`src/rtl/mod_cfg_pkg.sv`:
```
// Shared definitions for the key-driven modulation parameter controller:
// mode encodings, update FSM states, event bit positions and default widths.
package mod_cfg_pkg;

  typedef enum logic [1:0] {
    MODE_ASK = 2'd0,
    MODE_FSK = 2'd1,
    MODE_PSK = 2'd2
  } mode_e;

  typedef enum logic {
    ST_IDLE  = 1'b0,
    ST_APPLY = 1'b1
  } upd_state_e;

  localparam int EV_MODE = 0;
  localparam int EV_UP   = 1;
  localparam int EV_DOWN = 2;

  localparam int DEF_NKEY    = 3;
  localparam int DEF_FW      = 2;
  localparam int DEF_NMODE   = 3;
  localparam int DEF_DEB_CYC = 20;

  // Mode register width; a single-bit field is kept even for one or two modes.
  function automatic int mode_width(input int nmode);
    return (nmode <= 2) ? 1 : $clog2(nmode);
  endfunction

endpackage

```
`src/rtl/key_debounce.sv`:
```
// One raw active-low key: 2-FF synchroniser, mismatch counter and a registered
// one-cycle press pulse on the debounced 1->0 transition.
module key_debounce #(
  parameter int DEB_CYC = 20
) (
  input  logic clk,
  input  logic rst_n,
  input  logic key_raw,
  output logic level,
  output logic press
);

  localparam int CW = (DEB_CYC < 2) ? 1 : $clog2(DEB_CYC);
  localparam logic [CW-1:0] CNT_LAST = CW'(DEB_CYC - 1);

  logic          sync1;
  logic          sync2;
  logic [CW-1:0] cnt;

  always_ff @(posedge clk or negedge rst_n) begin
    if (!rst_n) begin
      sync1 <= 1'b1;
      sync2 <= 1'b1;
    end else begin
      sync1 <= key_raw;
      sync2 <= sync1;
    end
  end

  // Any agreement with the current level restarts the count, so only an
  // uninterrupted run of DEB_CYC differing samples flips the level.
  always_ff @(posedge clk or negedge rst_n) begin
    if (!rst_n) begin
      level <= 1'b1;
      cnt   <= '0;
      press <= 1'b0;
    end else begin
      press <= 1'b0;
      if (sync2 == level) begin
        cnt <= '0;
      end else if (cnt == CNT_LAST) begin
        level <= sync2;
        cnt   <= '0;
        press <= level;
      end else begin
        cnt <= cnt + 1'b1;
      end
    end
  end

endmodule

```
`src/rtl/mod_param_ctrl.sv`:
```
// Key-driven modulation parameter controller: debounced key presses and
// auto-repeat step the modulation mode and carrier frequency code.
module mod_param_ctrl
  import mod_cfg_pkg::*;
#(
  parameter  int NKEY       = DEF_NKEY,
  parameter  int FW         = DEF_FW,
  parameter  int FREQ_MAX   = 3,
  parameter  int FREQ_RST   = 1,
  parameter  int NMODE      = DEF_NMODE,
  parameter  int DEB_CYC    = DEF_DEB_CYC,
  parameter  int REPEAT_CYC = 0,
  localparam int MW         = mode_width(NMODE)
) (
  input  logic            clk,
  input  logic            rst_n,
  input  logic [NKEY-1:0] key,
  input  logic            wrap_en,
  input  logic            cfg_lock,
  output logic [FW-1:0]   freq_code,
  output logic [MW-1:0]   mod_mode,
  output logic            cfg_valid
);

  localparam logic [FW-1:0] F_MAX  = FW'(FREQ_MAX);
  localparam logic [FW-1:0] F_RST  = FW'(FREQ_RST);
  localparam logic [MW-1:0] M_LAST = MW'(NMODE - 1);

  logic [NKEY-1:0] level;
  logic [NKEY-1:0] press;
  logic [2:1]      rep_ev;
  logic [2:0]      ev_q;
  logic [2:0]      pend;
  logic            pend_valid;
  logic [2:0]      src;
  logic [FW-1:0]   next_freq;
  logic [MW-1:0]   next_mode;
  upd_state_e      state;

  for (genvar i = 0; i < NKEY; i++) begin : g_key
    key_debounce #(
      .DEB_CYC(DEB_CYC)
    ) u_deb (
      .clk    (clk),
      .rst_n  (rst_n),
      .key_raw(key[i]),
      .level  (level[i]),
      .press  (press[i])
    );
  end

  logic unused_mode_level;
  assign unused_mode_level = level[EV_MODE];

  if (NKEY > 3) begin : g_extra_keys
    logic unused_extra;
    assign unused_extra = ^{level[NKEY-1:3], press[NKEY-1:3]};
  end

  // One shared repeat counter for both step keys; any level change on either
  // key (new press or release) restarts the period.
  if (REPEAT_CYC > 0) begin : g_rep
    localparam int RW = (REPEAT_CYC < 2) ? 1 : $clog2(REPEAT_CYC);
    localparam logic [RW-1:0] REP_LAST = RW'(REPEAT_CYC - 1);

    logic [RW-1:0] rep_cnt;
    logic [2:1]    level_q;
    logic          held;
    logic          rep_clr;

    assign held    = ~&level[2:1];
    assign rep_clr = !held || (level[2:1] != level_q);
    assign rep_ev  = (held && rep_cnt == REP_LAST) ? ~level[2:1] : 2'b00;

    always_ff @(posedge clk or negedge rst_n) begin
      if (!rst_n) begin
        rep_cnt <= '0;
        level_q <= 2'b11;
      end else begin
        level_q <= level[2:1];
        if (rep_clr || rep_cnt == REP_LAST) rep_cnt <= '0;
        else                                rep_cnt <= rep_cnt + 1'b1;
      end
    end
  end else begin : g_norep
    assign rep_ev = 2'b00;
  end

  always_ff @(posedge clk or negedge rst_n) begin
    if (!rst_n) ev_q <= '0;
    else        ev_q <= press[2:0] | {rep_ev, 1'b0};
  end

  assign src = pend_valid ? pend : ev_q;

  // Lowest set event wins; mode+up together restores the defaults.
  always_comb begin
    next_freq = freq_code;
    next_mode = mod_mode;
    if (src[EV_MODE] && src[EV_UP]) begin
      next_freq = F_RST;
      next_mode = MW'(MODE_ASK);
    end else if (src[EV_MODE]) begin
      next_mode = (mod_mode == M_LAST) ? '0 : mod_mode + 1'b1;
    end else if (src[EV_UP]) begin
      if (freq_code == F_MAX) next_freq = wrap_en ? '0 : F_MAX;
      else                    next_freq = freq_code + 1'b1;
    end else if (src[EV_DOWN]) begin
      if (freq_code == '0) next_freq = wrap_en ? F_MAX : '0;
      else                 next_freq = freq_code - 1'b1;
    end
  end

  // Events landing during APPLY wait in a single pending slot, newest kept.
  always_ff @(posedge clk or negedge rst_n) begin
    if (!rst_n) begin
      state      <= ST_IDLE;
      freq_code  <= F_RST;
      mod_mode   <= MW'(MODE_ASK);
      cfg_valid  <= 1'b0;
      pend       <= '0;
      pend_valid <= 1'b0;
    end else begin
      cfg_valid <= 1'b0;
      case (state)
        ST_IDLE: begin
          if (cfg_lock) begin
            pend_valid <= 1'b0;
          end else if (pend_valid || (|ev_q)) begin
            freq_code <= next_freq;
            mod_mode  <= next_mode;
            cfg_valid <= 1'b1;
            state     <= ST_APPLY;
            if (pend_valid) begin
              pend       <= ev_q;
              pend_valid <= |ev_q;
            end
          end
        end
        ST_APPLY: begin
          state <= ST_IDLE;
          if (cfg_lock) begin
            pend_valid <= 1'b0;
          end else if (|ev_q) begin
            pend       <= ev_q;
            pend_valid <= 1'b1;
          end
        end
        default: state <= ST_IDLE;
      endcase
    end
  end

endmodule

```
`config.mk`:
```
export PLATFORM = asap7
export DESIGN_NAME = mod_param_ctrl
export DESIGN_NICKNAME = d
export VERILOG_FILES = /design/src/rtl/mod_cfg_pkg.sv /design/src/rtl/key_debounce.sv /design/src/rtl/mod_param_ctrl.sv
export SDC_FILE = /design/constraint.sdc
export NUM_CORES = 1
export LEC_CHECK = 0
export BUFFER_PORTS_ARGS = -buffer_cell BUFx2_ASAP7_75t_R
export CAP_MARGIN = 20
export CORE_ASPECT_RATIO = 0.5
export CORE_UTILIZATION = 50
export CORNER = TC
export DETAILED_ROUTE_END_ITERATION = 10
export GPL_ROUTABILITY_DRIVEN = 0
export PLACE_DENSITY = 0.76
export SETUP_SLACK_MARGIN = 40.0
export SLEW_MARGIN = 20
export SYNTH_ARGS = -nofsm -noshare
export SYNTH_HDL_FRONTEND = slang
export SYNTH_SLANG_ARGS = --single-unit
```
`constraint.sdc`:
```
# times in ps, capacitances in fF
create_clock -name clk -period 308 [get_ports clk]
set_input_delay 61.6 -clock clk [delete_from_list [all_inputs] [get_ports clk]]
set_output_delay 61.6 -clock clk [all_outputs]
set_load 0.5 [all_outputs]
```
== After elaboration in Yosys (flattened, before gate mapping) ==
Index checks and enable logic that the tools add are counted.
W data, S select, Z words.
Word-level totals
  register bits: 40
  output and inout bits: 5
  word-level logic and storage cells: 102
Operators by class
  bitwise operators: 5
  muxes and demuxes: 40
  equal/unequal tests: 16
  reductions and logical operators: 13
  add/subtract/negate cells: 6
Operators with widths (count)
  $mux W5: 6
  $mux W2: 11
  $mux W3: 6
  $add A5 B1 Y5 const B: 3
  $eq A5 B5 Y1 const B: 3
  $mux W1: 14
  $reduce_and A5 Y1: 2
  $ne A2 B2 Y1 const B: 4
  $reduce_and A2 Y1: 4
  $pmux W3 S2: 1
  $not A1 Y1: 5
  $add A2 B1 Y2 const B: 2
  $eq A2 B2 Y1 const B: 2
  $ne A2 B1 Y1 const B: 2
  $pmux W1 S2: 2
  $reduce_and A4 Y1: 1
  $eq A1 B1 Y1: 3
  $ne A3 B2 Y1 const B: 1
  $ne A3 B3 Y1 const B: 1
  $reduce_bool A3 Y1: 1
  $reduce_or A3 Y1: 1
  $logic_not A2 Y1: 1
  $reduce_bool A2 Y1: 1
  $sub A2 B1 Y2 const B: 1
  other kinds (2): 2

== Depth between registers and ports, before layout ==
  word-level depth: 6
  mapped depth: 6
  depth with buffers taken out: 5

== By module ==
Synthesis repeated with hierarchy kept, for this count alone.
Second synthesis, totals
  cell total of the unflattened synthesis: 186
  area, all modules: 28.081 um^2
Modules (own cells, without submodules)
  key_debounce: sequential area each 3.412 um^2, area each 5.963 um^2, cells an instance 37, instances 3
  mod_param_ctrl: sequential area each 4.549 um^2, area each 10.191 um^2, cells an instance 75, instances 1

== Worst setup path before layout ==
No wires, ideal clock.
  path type: reg-to-reg
  start point: register pend_valid
  end point: register freq_code[1]
  arrival: 223.6 ps
  slack: 60.9 ps
  cell stages (with the launch flop): 6
  clock period less this slack: 247.1 ps
  cell sequence: DFFASRHQNx1 AND2x4 AO21x2 OR4x1 OA211x2 NOR2x2
On the way
  longest elaborated chain between the ends: 4
RTL lines
  start: declaration: line mod_param_ctrl.sv:34  | logic pend_valid;
  start signal: assignment: line mod_param_ctrl.sv:136  | pend_valid <= |ev_q;
  $mux W3: line mod_param_ctrl.sv:94  | assign src = pend_valid ? pend : ev_q;
  $logic_and A1 B1 Y1 / $mux W2 (equally long branches): line mod_param_ctrl.sv:100, mod_param_ctrl.sv:105
  $ne A2 B1 Y1 (no line) (tied with other cells)
  $reduce_and A5 Y1 (no line) / $mux W2 (equally long branches)
  end signal: assignment: line mod_param_ctrl.sv:130  | freq_code <= next_freq;
  end: declaration: line mod_param_ctrl.sv:20  | output logic [FW-1:0] freq_code,
Parallel ways exist; a longest one is shown, timed or not. The select of a mux whose other input is x is not followed.
A chain may end at the register's enable or synchronous reset.

== Worst setup path after layout ==
Ends and elaborated chain as after synthesis.

==> impl_metrics.csv <==
group,metric,value,unit
setup_path,crit_required,344,ps
layout,layout.nets,236,
clocking,worstSkewPairLatency,53,ps
routing,ant_nets,0,
clocking,htreeDepth,2,
floorplanning,ios,12,
synth,ys_ff_latch,39,
clocking,cts_num_sinks,39,
setup_path,r2r_slack,51,ps
timing,fmax,3.89,GHz
grt,grt-ovfl-total,0,
timing,grt_setup_unrepaired,"false",
setup_path,cpMaxStageDelayCell,"DFFASRHQNx1",
routing,drc_errors,0,
grt,grtUsagem4,0.0226,
timing,finalSetupViolations,0,
floorplanning,coreArea,53.2,sq um
synth,synthTopCellsByArea,"DFFASRHQNx1 (54%), AND2x2 (5.8%), OA21x2 (4.9%)",
synth,syn_area_per_cell,0.160,sq um
clocking,cts_made_buffers,5,
synth,synth_top_area_cell,"DFFASRHQNx1",
floorplanning,die_h,7.21,microns
layout,drive_gt1_frac,0.313,
clocking,ctsResizeCount,0,
timing,final.setup.tns,0,ps
grt,track_usage,0.0535,
clocking,clk_pin_slew,34,ps
timing,post-route-period-util,0.835,
routing,wl_m4,24,microns
clocking,post_cts.repair.setup_buffers,0,
timing,finalHoldViolCount,0,
power,powerDensity,6940,nW/um^2
setup_path,path_delay_family,"flip-flops",
routing,dr.pass1.iters,2,
grt,grt_pass1_wl,608,microns
run,cap_viol_max_count,0,
synth,synth_top_area_frac,0.544,
synth,synth_area,27.2,sq um
outcome,status,"complete, no violations",
setup_path,crit_fanout,7,
timing,slew_violations,0,
routing,drt-initial-drc-count,40,
setup_path,cp-start-kind,"flop",
grt,grt_util_m3,0.108,
synth,yosys_warnings,1,
clocking,cts_buffer_depth,2,
grt,grt_start_max_net_pins,29,
setup_path,startpoint,"pend_valid",
floorplanning,rows,19,
power,p_leak,0.0215,uW
worst_hold_path,hp-class,"primary input to flop",
setup_path,r2r_start,"pend_valid",
clocking,hold_buffers,0,
floorplanning,die_x,12.4,microns
layout,fillCellCount,280,
setup_path,timing_worst_setup_path_type,"flop to flop",
clocking,clockRootBuffer,"BUFx2",
grt,grt_pass1_vias,1493,
setup_path,crit_arrival,293,ps
timing,min_period,257,ps
routing,wl_m3,170,microns
routing,via_count,1560,
setup_path,crit_path_cell_trace,"AND2x2 -> AO21x1 -> OR3x1 -> OA211x2 -> NOR2x2",
routing,wire_per_inst,1.29,microns
routing,detail_route.vias_per_cell,5.82,
power,ir_drop,2900,uV
layout,final_cell_mix,"DFFASRHQNx1 (39), TIEHIx1 (39), BUFx2 (21)",
setup_path,max_stage_delay,89,ps
floorplanning,die_area,89.6,sq um
setup_path,worst-path-buf-inv,0,
synth,synth_cells,170,
place,portBuffers,11,
clocking,cts_tree,"done",
routing,wl_m2,140,microns
place,dp_hpwl,266,microns
timing,tightest_slew,139,ps
synth,ys_seq_area_frac,0.544,
timing,relSlewSlack,0.566,
grt,global_route.peak_usage_layer,"M2",
layout,area.growth.synth_to_final,16.6,%
synth,ys_types,27,
layout,diodes,0,
timing,hold_ws,19.3,ps
grt,use_m2,0.111,
timing,skew,5.31,ps
setup_path,end_kind,"flop",
floorplanning,initial_core_util,0.511,
worst_hold_path,worstHoldStart,"key[1]",
routing,drt_wl_total,347,microns
sequential cells by signal (all words and copies together), names as in the netlist:
name               count
pend_valid             1
g_key.u_deb.press      3
ev_q                   3
pend                   3
g_key.u_deb.sync2      3
freq_code              2
cfg_valid              1
g_key.u_deb.cnt       15
g_key.u_deb.sync1      3
g_key.u_deb.level      3
mod_mode               2
layer usage:
| layer | vias to the layer above | part of all wire |
|---|---|---|
| M6 | 0 | 0 |
| M4 | 11 | 0.069 |
| M7 | - | 0 |
| M5 | 0 | 0.032 |
| M3 | 52 | 0.49 |
| M1 | 636 | - |
| M2 | 861 | 0.40 |
where the power goes:
part | internal (uW) | leakage [uW] | switching [uW] | total [uW]
Clock | 36.4 | 0.000784 | 45.9 | 82.3
Sequential | 104 | 0.00612 | 7.18 | 111
Combinational | 12.8 | 0.0146 | 13.6 | 26.4
Total | 153 | 0.0215 | 66.7 | 220
synth_stat cells:
cell type and n:
AO21x1 6, AND2x2 18, XNOR2x2 3, AND4x1 4, XOR2x2 6, AOI211x1 1
OR2x2 1, OA21x2 13, OAI21x1 2, TIEHIx1 1, MAJx3 1, AND2x4 1
NOR2x2 1, AO21x2 1, OR3x1 12, NOR3x1 3, BUFx3 1, INVx1 19
AND3x1 5, AOI21x1 7, DFFASRHQNx1 39, OA211x2 1, OR4x1 2, OAI22x1 3
NOR2x1 6, NAND2x1 10, INVx2 3
final timing paths:
kind / endpoint / cells past startpoint
setup / recovery: freq_code[1] / 5
hold / removal: g_key[1].u_deb.sync1 / 2
setup reg to reg: freq_code[1] / 5
hold reg to reg: ev_q[0] / 1
max in group asynchronous: g_key[0].u_deb.cnt[2] / 2
min in group asynchronous: mod_mode[0] / 1
kinds of logic after synthesis:
group | share of synthesized area
other cells | 0.00161
compound gates | 0.137
simple gates | 0.218
flops | 0.544
xor+xnor | 0.0531
fa+ha+maj | 0.00536
buf+inv | 0.0402
cell type report:
type                       instances  area [sq um]  area share
tie                               39          1.71      0.0538
multi-input combinational        107          11.3       0.355
inverter                          22          1.01      0.0318
tap                               38          1.11      0.0350
sequential                        39          14.8       0.467
clock buffer                       8         0.714      0.0225
timing repair buffer              15          1.11      0.0350
through the flow:
step	total power (uW)	cells	area (sq um)	worst slack [ps]	utilization
finish	220	268	31.7	50.8	0.596
CTS	221	265	31.5	51.4	0.592
global route	229	268	31.7	45.9	0.596
global placement	140	257	30.7	56.6	0.578
detailed placement	141	257	30.7	54.0	0.578
floorplan	133	208	28.8	60.9	-
No activity file was read; power rests on OpenSTA's default activity.
